===== config.mk =====
export PLATFORM = asap7
export DESIGN_NAME = booth_controller
export DESIGN_NICKNAME = d
export VERILOG_FILES = /design/src/rtl/booth_controller.sv
export SDC_FILE = /design/constraint.sdc
export NUM_CORES = 1
export LEC_CHECK = 0
export ABC_AREA = 0
export BUFFER_PORTS_ARGS = -buffer_cell BUFx4_ASAP7_75t_R
export CAP_MARGIN = 25
export CORE_AREA = 1 1 5.1 5.3
export CORNER = BC
export CTS_BUF_LIST = BUFx8_ASAP7_75t_R
export DETAILED_ROUTE_END_ITERATION = 7
export DIE_AREA = 0 0 6.1 6.3
export SYNTH_ARGS = -nofsm -noshare
export SYNTH_HDL_FRONTEND = slang
export SYNTH_SLANG_ARGS = --single-unit
export TNS_END_PERCENT = 30

===== constraint.sdc =====
# times in ps, capacitances in fF
create_clock -name clk -period 170 [get_ports clk]
set_clock_uncertainty 10 [all_clocks]
set_input_delay 25.5 -clock clk [delete_from_list [all_inputs] [get_ports clk]]
set_output_delay 25.5 -clock clk [all_outputs]
set_load 2 [all_outputs]

===== src/rtl/booth_controller.sv =====
// Sequencing FSM for a radix-2 Booth multiplier datapath.
// Walks LOAD -> (EVAL -> SHIFT) x N_BITS -> DONE for each multiplication
// and exposes a start/busy/done handshake plus the iteration index.
module booth_controller #(
    parameter int N_BITS = 4,
    parameter int CNT_W  = $clog2(N_BITS)
) (
    input  logic             clk,
    input  logic             rst,
    input  logic             start,
    input  logic             Q0,
    input  logic             Q1,
    output logic             LoadA,
    output logic             LoadB,
    output logic             rs,
    output logic             LoadAdd,
    output logic             SEL,
    output logic             Shift,
    output logic             busy,
    output logic             done,
    output logic [CNT_W-1:0] iter
);

    typedef enum logic [2:0] {
        IDLE,
        LOAD,
        EVAL,
        SHIFT,
        DONE
    } state_t;

    localparam logic [CNT_W-1:0] LAST_ITER = CNT_W'(N_BITS - 1);

    state_t           state;
    logic [CNT_W-1:0] cnt;
    logic             load_q;
    logic             shift_q;
    logic             busy_q;
    logic             done_q;

    // State, iteration counter and the Moore outputs, registered from the next state
    always_ff @(posedge clk) begin
        if (rst) begin
            state   <= IDLE;
            cnt     <= '0;
            load_q  <= 1'b0;
            shift_q <= 1'b0;
            busy_q  <= 1'b0;
            done_q  <= 1'b0;
        end else begin
            load_q  <= 1'b0;
            shift_q <= 1'b0;
            done_q  <= 1'b0;
            case (state)
                IDLE: begin
                    cnt <= '0;
                    if (start) begin
                        state  <= LOAD;
                        load_q <= 1'b1;
                        busy_q <= 1'b1;
                    end else begin
                        busy_q <= 1'b0;
                    end
                end
                LOAD: begin
                    state  <= EVAL;
                    cnt    <= '0;
                    busy_q <= 1'b1;
                end
                EVAL: begin
                    state   <= SHIFT;
                    shift_q <= 1'b1;
                    busy_q  <= 1'b1;
                end
                SHIFT: begin
                    if (cnt == LAST_ITER) begin
                        // iter must read 0 again while DONE is presented
                        state  <= DONE;
                        cnt    <= '0;
                        done_q <= 1'b1;
                        busy_q <= 1'b0;
                    end else begin
                        state  <= EVAL;
                        cnt    <= cnt + 1'b1;
                        busy_q <= 1'b1;
                    end
                end
                DONE: begin
                    state  <= IDLE;
                    cnt    <= '0;
                    busy_q <= 1'b0;
                end
                default: begin
                    state  <= IDLE;
                    cnt    <= '0;
                    busy_q <= 1'b0;
                end
            endcase
        end
    end

    // Booth pair decode in EVAL: 10 subtracts M, 01 adds M, 00/11 do nothing
    always_comb begin
        LoadAdd = 1'b0;
        SEL     = 1'b0;
        if (state == EVAL) begin
            LoadAdd = Q0 ^ Q1;
            SEL     = Q0 & ~Q1;
        end
    end

    assign LoadA = load_q;
    assign LoadB = load_q;
    assign rs    = load_q;
    assign Shift = shift_q;
    assign busy  = busy_q;
    assign done  = done_q;
    assign iter  = cnt;

endmodule


==> impl_metrics.toml, run 1 <==
[logic_synthesis]
yosys_warnings = 1
ys_ff_latch = 9
syn-num-nets = 45
ys_seq_area_share_pct = 48.8
avgSynthCellArea_um2 = 0.135
syn-cell-area_um2 = 5.38
yosys-top-cells-area = "DFFHQNx1, INVx1, AND4x2"
netlist-cell-type-count = 15
synth_cells = 40
synth_top_area_share_pct = 48.8
synth_top_cell_by_area = "DFFHQNx1"

[floorplanning]
dieWidth_um = 6.10
die-area_um2 = 38.4
num_rows = 15
start_util_pct = 32.8
io_pins = 15
fp.coreArea_um2 = 16.4
die_h_um = 6.30

[setup_path]
startpoint = "state[1]"
rr_endpoint = "done"
crit_type = "flip-flop to output pin"
crit_slowest_cell = "DFFHQNx1"
worstPathCellList = "INVx2 > AND5x1 > BUFx4f"
cp.required_ps = 135
path_delay_family = "flip-flops"
reg2reg_from = "state[1]"
reg2reg_slack_ps = 26
crit_fanout = 5
arrival_ps = 130
max_stage_delay_ps = 40
worstRegToRegCells = 5
critPathCaptureType = "output pin"
cp-start-kind = "flip-flop"
crit_buf_inv = 2

[clock_network]
clock_sinks = 9
clk_pin_slew_ps = 8
clk_path_buf_depth = 2
cts_buffers = 3
htree_num_levels = 1
insertion_delay_ps = 32
cts_tree = "done"
clockRootBuffer = "BUFx8"

[hold_path]
holdPathEnd = "LoadA"
hold_path.startpoint = "start"
hold_depth = 2
hold_path_class = "input port to flip-flop"

[power_and_ir_drop]
p_int_w = 0.000186
leakage_nw = 5.39
swShare_pct = 20.1
share_comb_of_total_power_pct = 13.8
seq_power_share_pct = 37.4
clockPowerShare_pct = 48.8
power.switching_w = 0.0000467
power_density_mw_per_mm2 = 27800
ir_drop_mv = 6.33

[timing]
timing.setup.tns_ps = 0
worst_pin_slew_ps = 36.2
holdWs_ps = 2.47
hold_viol = 0
rsz0062_at_grt = "no"
setup_violations = 0
finalCritPeriodShare_pct = 97.4
setup_slack_ps = 4.41
finalMaxSlewViolations = 0
max_slew_margin_pct = 88.7
fmax_mhz = 6040
min_period_ps = 166

[global_route]
m3_usage_pct = 5.13
grt_use_total_pct = 3.16
grt_max_degree = 9
use_m4_pct = 2.18
use_m2_pct = 5.25
grt.busiest_layer = "M2"
grt-ovfl-total = 0
grt_pass1_wl_um = 146
grt_pass1_vias = 398

[cells_and_area]
layout_common_cells = "BUFx4, INVx1, DFFHQNx1, BUFx3"
layout.nets = 65
diodes = 0
fin_cells = 89
drive_gt1_share_pct = 59.3
layout_commonest_cell = "BUFx4"
area_growth_pct = 55.6

[place]
dp.cells = 81
gp_congestion = 0.458
post-dp-hpwl_um = 64.1
port_buffers = 14
dp_slack_ps = 20.8

[detailed_routing]
final_antenna_net_count = 0
totalWireLength_um = 84
drtIter0Drc = 4
vias = 388
dr.pass1.iters = 2
drc = 0
wl_per_cell_um = 0.944
vias_per_cell = 4.36

[run]
cap_violations = 0

[run_status]
status = "finished, final reports clean"
[cell type report]
cell class,instances,area [µm²]
clock buffers,3,0.525
repair buffers,18,1.79
inverters,10,0.452
well taps,30,0.875
fillers,92,8.03
multi-input cells,18,2.03
flip-flops and latches,9,2.64
clock inverters,1,0.0583
[flip-flops by register name, summed over array words and instances (netlist names)]
name and cells:
busy 1, state 3, iter 2, Shift 1
LoadA 1, done 1
[Yosys cell counts]
master / number
INVx1: 10
DFFHQNx1: 9
AND2x2: 3
AND4x2: 3
AND5x1: 2
BUFx2: 2
OA211x2: 2
XOR2x2: 2
AND3x1: 1
AND4x1: 1
BUFx6f: 1
NAND2x1: 1
OAI21x1: 1
OR3x4: 1
OR4x1: 1
[power by group through the flow]
stage	clock, W	combinational (W)	sequential (W)
4_1_cts	0.000114	0.0000299	0.0000870
5_1_grt	0.000118	0.0000333	0.0000872
3_5_place_dp	0	0.0000255	0.0000905
6_report	0.000114	0.0000321	0.0000870
3_3_place_gp	0	0.0000256	0.0000903
2_1_floorplan	0	0.0000189	0.0000885
[logic make-up (layout without fill, tap and decap cells)]
kind of cell,Yosys count,count (layout),synth area share (%)
compound gates,3,3,6.50
simple gates,13,13,25.2
buf+inv,13,32,13.6
flops,9,9,48.8
xor+xnor,2,2,5.96
[through the flow]
| stage | utilization (%) | power (W) | cell area, µm² |
|---|---|---|---|
| CTS | 49.9 | 0.000231 | 8.18 |
| global route | 51.0 | 0.000238 | 8.37 |
| detailed placement | 45.1 | 0.000116 | 7.39 |
| global placement | 45.1 | 0.000116 | 7.39 |
| finish | 51.0 | 0.000233 | 8.37 |
| floorplan | - | 0.000107 | 5.38 |
[layer usage]
| metal | share of wire [%] | routed length (µm) | vias to the layer above |
|---|---|---|---|
| M1 | - | - | 167 |
| M2 | 32 | 27 | 186 |
| M3 | 45 | 38 | 23 |
| M4 | 9.5 | 8 | 12 |
| M5 | 12 | 10 | 0 |
| M6 | 0 | 0 | 0 |
| M7 | 0 | 0 | - |
[what timing repair did]
item / 4_1_cts / 5_1_grt
hold buffers: 0 / 0
endpoints found under the setup margin: 2 / 1
setup buffers: 2 / 2
gates resized for setup: 2 / 1
[how the worst max path moves through the flow]
stage                     endpoint  cells past startpoint
final                          SEL                      3
after global routing           SEL                      3
after CTS                      SEL                      3
after detailed placement       SEL                      3
after global placement         SEL                      3
after floorplan               done                      4
Note: power is estimated with default switching activity, not from simulation.
==> run 2: changes to the inputs <==
--- a/config.mk
+++ b/config.mk
@@ -13,6 +13,7 @@
 export CTS_BUF_LIST = BUFx8_ASAP7_75t_R
 export DETAILED_ROUTE_END_ITERATION = 7
 export DIE_AREA = 0 0 6.1 6.3
+export SETUP_SLACK_MARGIN = 40.0
 export SYNTH_ARGS = -nofsm -noshare
 export SYNTH_HDL_FRONTEND = slang
 export SYNTH_SLANG_ARGS = --single-unit
==> run 2 against run 1 <==
Net effect: final area increased by 4.4%; first-iteration DRC count shrank 50%; routed wire length grew 13%; sequential cell count is the same; fmax is 1.9% higher; die area is the same.
==> impl_metrics.toml, run 2 (synthesis gave the netlist of run 1 again) <==
[run_status]
status = "finished, final reports clean"

[clock_network]
clk_path_buf_depth = 2
htree_num_levels = 1
clock_sinks = 9
insertion_delay_ps = 32
clockRootBuffer = "BUFx8"
cts_buffers = 3
clk_pin_slew_ps = 9
cts_tree = "done"

[setup_path]
cp.required_ps = 135
worstRegToRegCells = 4
crit_type = "flip-flop to output pin"
worstPathCellList = "INVx2 > AND5x1 > BUFx4f"
startpoint = "state[1]"
rr_endpoint = "state[2]"
critPathCaptureType = "output pin"
path_delay_family = "flip-flops"
crit_fanout = 3
reg2reg_slack_ps = 32
max_stage_delay_ps = 41
cp-start-kind = "flip-flop"
reg2reg_from = "state[0]"
arrival_ps = 127
crit_slowest_cell = "DFFHQNx1"
cp-endpoint = "SEL"
crit_buf_inv = 2
path_depth = 3

[global_route]
grt_max_degree = 9
grt_pass1_vias = 408
grt-ovfl-total = 0
grt_pass1_wl_um = 159
grt_use_total_pct = 3.47

[power_and_ir_drop]
clockPowerShare_pct = 48.8
p_int_w = 0.000187
ir_drop_mv = 6.49
power_density_mw_per_mm2 = 26900
swShare_pct = 20.5
share_comb_of_total_power_pct = 14.2
leakage_nw = 6.03
seq_power_share_pct = 37.0
power.switching_w = 0.0000481

[timing]
timing.setup.tns_ps = 0
worst_pin_slew_ps = 23.8
min_period_ps = 163
hold_viol = 0
rsz0062_at_grt = "yes"
fmax_mhz = 6150
finalCritPeriodShare_pct = 95.6
max_slew_margin_pct = 92.6
finalMaxSlewViolations = 0
setup_violations = 0

[cells_and_area]
multiInputGateArea_um2 = 2.03
area_growth_pct = 62.3
layout_common_cells = "BUFx4, INVx1, DFFHQNx1, BUFx3"
regMostFlops = "state"
nFillCells = 89
fin_cells = 92
drive_gt1_share_pct = 64.5
layout.nets = 68
utilization_pct = 53.2
diodes = 0
largest_reg_flops = 3
register_area_um2 = 2.65
layout_commonest_cell = "BUFx4"

[detailed_routing]
wl_per_cell_um = 1.03
dr.pass1.iters = 2
totalWireLength_um = 95
drc = 0
final_antenna_net_count = 0
vias = 412
vias_per_cell = 4.48
drtIter0Drc = 2

[run]
cap_violations = 0

[floorplanning]
fp.coreArea_um2 = 16.4
num_rows = 15
die-area_um2 = 38.4
start_util_pct = 32.8
dieWidth_um = 6.10
die_h_um = 6.30
io_pins = 15

[place]
gp_congestion = 0.458
port_buffers = 14
post-dp-hpwl_um = 63.8
dp.cells = 81

[hold_path]
hold_path_class = "input port to flip-flop"
hold_depth = 2
## run 2: metrics by stage
stage | instance area, µm² | total power (W) | hold WS (ps) | setup WS [ps]
after floorplan | 5.38 | 0.000107 | 16.9 | 41.0
final | 8.73 | 0.000235 | 2.04 | 7.46
after CTS | 8.54 | 0.000233 | 2.28 | 9.14
after global routing | 8.73 | 0.000240 | 1.68 | 4.38
after detailed placement | 7.39 | 0.000116 | 35.2 | 21.0
after global placement | 7.39 | 0.000116 | 34.7 | 22.1
## run 2: power by group through the flow
| stage | Combinational, W | Sequential, W | Clock (W) |
|---|---|---|---|
| 2_1_floorplan | 0.0000189 | 0.0000885 | 0 |
| 3_3_place_gp | 0.0000256 | 0.0000904 | 0 |
| 3_5_place_dp | 0.0000255 | 0.0000905 | 0 |
| 4_1_cts | 0.0000322 | 0.0000868 | 0.000114 |
| 5_1_grt | 0.0000346 | 0.0000870 | 0.000119 |
| 6_report | 0.0000333 | 0.0000869 | 0.000114 |
## run 2: layout make-up
type,instances,area share [%]
multi-input cells,18,23.2
well taps,30,10.0
repair buffers,21,24.4
clock buffers,3,6.01
inverters,10,5.34
flip-flops and latches,9,30.4
clock inverters,1,0.668
## run 2: per-layer routing
metal  vias up  global-route usage (%)  routed length (µm)
M7           -                       0                   0
M6           0                       0                   0
M5           0                    3.48                   9
M4          12                    2.29                   8
M3          20                    6.10                  49
M2         207                    5.47                  27
M1         173                       -                   -
## run 2: how the worst min path moves through the flow
stage | start | to | slack (ps)
2_1_floorplan | start | LoadA | 17
3_3_place_gp | state[1] | LoadA | 35
3_5_place_dp | state[1] | LoadA | 35
4_1_cts | start | LoadA | 2
5_1_grt | start | LoadA | 2
6_report | start | LoadA | 2
## run 2: timing repair
action | 4_1_cts | 5_1_grt
setup buffers | 5 | 2
setup endpoints to repair | 12 | 12
hold buffers | 0 | 0
resized for setup | 8 | 1
==> run 3: changes to the inputs <==
--- a/config.mk
+++ b/config.mk
@@ -13,6 +13,7 @@
 export CTS_BUF_LIST = BUFx8_ASAP7_75t_R
 export DETAILED_ROUTE_END_ITERATION = 7
 export DIE_AREA = 0 0 6.1 6.3
+export MAX_ROUTING_LAYER = M5
 export SETUP_SLACK_MARGIN = 40.0
 export SYNTH_ARGS = -nofsm -noshare
 export SYNTH_HDL_FRONTEND = slang
==> run 3 against run 2 <==
Net effect: register-to-register slack about the same; routed wire length fell by 9.5%; sequential share of layout area up 0.20 points; sequential cell count stayed put; via count decreased by 1.7%; largest power group unchanged; largest cell class unchanged; die area unchanged; global-route usage increased by 0.82 points; setup slack better by 2.0 ps; hold slack better by 0.43 ps; final area fell by 0.67%; first-iteration DRC count up 100%; non-clock buffer count fell by 1.
==> impl_metrics.toml, run 3 (synthesis gave the netlist of run 1 again) <==
[detailed_routing]
totalWireLength_um = 86
wl_m2_um = 26
dr.pass1.iters = 2
dr_wl_m3_um = 39
vias = 405
top_layer_used = "M5"
drc = 0
wl_per_cell_um = 0.945
vias_per_cell = 4.45
route.m4.wl_um = 10
drtIter0Drc = 4
final_antenna_net_count = 0

[floorplanning]
start_util_pct = 32.8
die-area_um2 = 38.4
io_pins = 15
die_h_um = 6.30
num_rows = 15
dieWidth_um = 6.10
fp.coreArea_um2 = 16.4

[global_route]
grt_use_total_pct = 4.28
grt_max_degree = 9
grt_pass1_wl_um = 152
grt-ovfl-total = 0
grt_pass1_vias = 392

[cells_and_area]
layout_common_cells = "BUFx4, INVx1, DFFHQNx1, BUFx3"
largest_reg_flops = 3
nFillCells = 97
design_area_um2 = 8.68
area_growth_pct = 61.2
diodes = 0
register_area_um2 = 2.65
layout_commonest_cell = "BUFx4"
regMostFlops = "state"
layout.nets = 67
multiInputGateArea_um2 = 2.03
drive_gt1_share_pct = 63.9

[setup_path]
reg2reg_from = "state[0]"
worstPathCellList = "INVx2 > AND5x1 > BUFx4f"
crit_type = "flip-flop to output pin"
critPathCaptureType = "output pin"
cp-start-kind = "flip-flop"
crit_fanout = 3
path_delay_family = "flip-flops"
max_stage_delay_ps = 39
crit_buf_inv = 2
crit_slowest_cell = "DFFHQNx1"
reg2reg_slack_ps = 31
worstRegToRegCells = 4
cp.required_ps = 135
arrival_ps = 125
rr_endpoint = "done"

[hold_path]
hold_depth = 2
hold_path_class = "input port to flip-flop"
hold_path.startpoint = "start"
holdPathEnd = "LoadA"

[timing]
rsz0062_at_grt = "yes"
setup_violations = 0
timing.setup.tns_ps = 0
worst_pin_slew_ps = 21.7
fmax_mhz = 6230
min_period_ps = 161
finalMaxSlewViolations = 0
finalCritPeriodShare_pct = 94.4
hold_viol = 0
max_slew_margin_pct = 93.2
setup_slack_ps = 9.45

[clock_network]
insertion_delay_ps = 32
clock_sinks = 9
clk_pin_slew_ps = 8
htree_num_levels = 1
clk_path_buf_depth = 2
clockRootBuffer = "BUFx8"
cts_buffers = 3
cts_tree = "done"

[place]
dp_slack_ps = 20.5
port_buffers = 14
gp_congestion = 0.491
placed_area_um2 = 7.39
post-dp-hpwl_um = 64.7

[power_and_ir_drop]
swShare_pct = 20.3
seq_power_share_pct = 37.3
power.switching_w = 0.0000472
ir_drop_mv = 8.76
clockPowerShare_pct = 48.9
power_density_mw_per_mm2 = 26900
share_comb_of_total_power_pct = 13.8
leakage_nw = 6.02
p_int_w = 0.000186

[run]
cap_violations = 0

[run_status]
status = "finished, final reports clean"
run 3: cell count changes in the layout (fill, tap and decap cells not counted):
cell	previous run	this run
BUFx3	7	6
BUFx4f	3	2
BUFx6f	1	2
run 3: worst max path at each step:
stage / from / to / slack (ps) / depth (start not counted)
CTS: state[1] / SEL / 9 / 3
global placement: state[1] / SEL / 22 / 3
detailed placement: state[1] / SEL / 20 / 3
global route: state[1] / SEL / 6 / 3
finish: state[1] / SEL / 9 / 3
floorplan: state[1] / SEL / 41 / 2
run 3: area by class of cell:
class	count	share of cell area (%)
tap	30	10.1
clock inverter	1	0.672
multi-input combinational	18	23.4
clock buffer	3	6.05
inverter	10	5.38
timing repair buffer	20	23.9
sequential	9	30.6
run 3: per-layer routing:
metal  track usage, %  up-vias
M7                  -        -
M6                  -        0
M5               3.59        0
M4               2.64       13
M3               5.53       26
M2               4.84      195
M1                  -      171
run 3: power groups by stage:
stage	registers, W	clock network (W)	logic (W)
3_3_place_gp	0.0000904	0	0.0000256
6_report	0.0000869	0.000114	0.0000322
4_1_cts	0.0000869	0.000115	0.0000323
3_5_place_dp	0.0000905	0	0.0000255
5_1_grt	0.0000870	0.000118	0.0000335
2_1_floorplan	0.0000885	0	0.0000189
run 3: timing repair:
item | in CTS | in global routing
resized for setup | 9 | 1
endpoints found under the setup margin | 12 | 12
hold buffers | 0 | 0
endpoints found under the hold margin | 0 | 0
setup buffers | 5 | 1
run 3: metrics by stage:
step | hold WS (ps) | total power, W | util [%] | cells
after floorplan | 16.9 | 0.000107 | - | 40
after global placement | 34.7 | 0.000116 | 45.1 | 81
after detailed placement | 35.4 | 0.000116 | 45.1 | 81
after CTS | 2.27 | 0.000234 | 52.3 | 90
after global routing | 2.09 | 0.000239 | 52.9 | 91
final | 2.47 | 0.000233 | 52.9 | 91
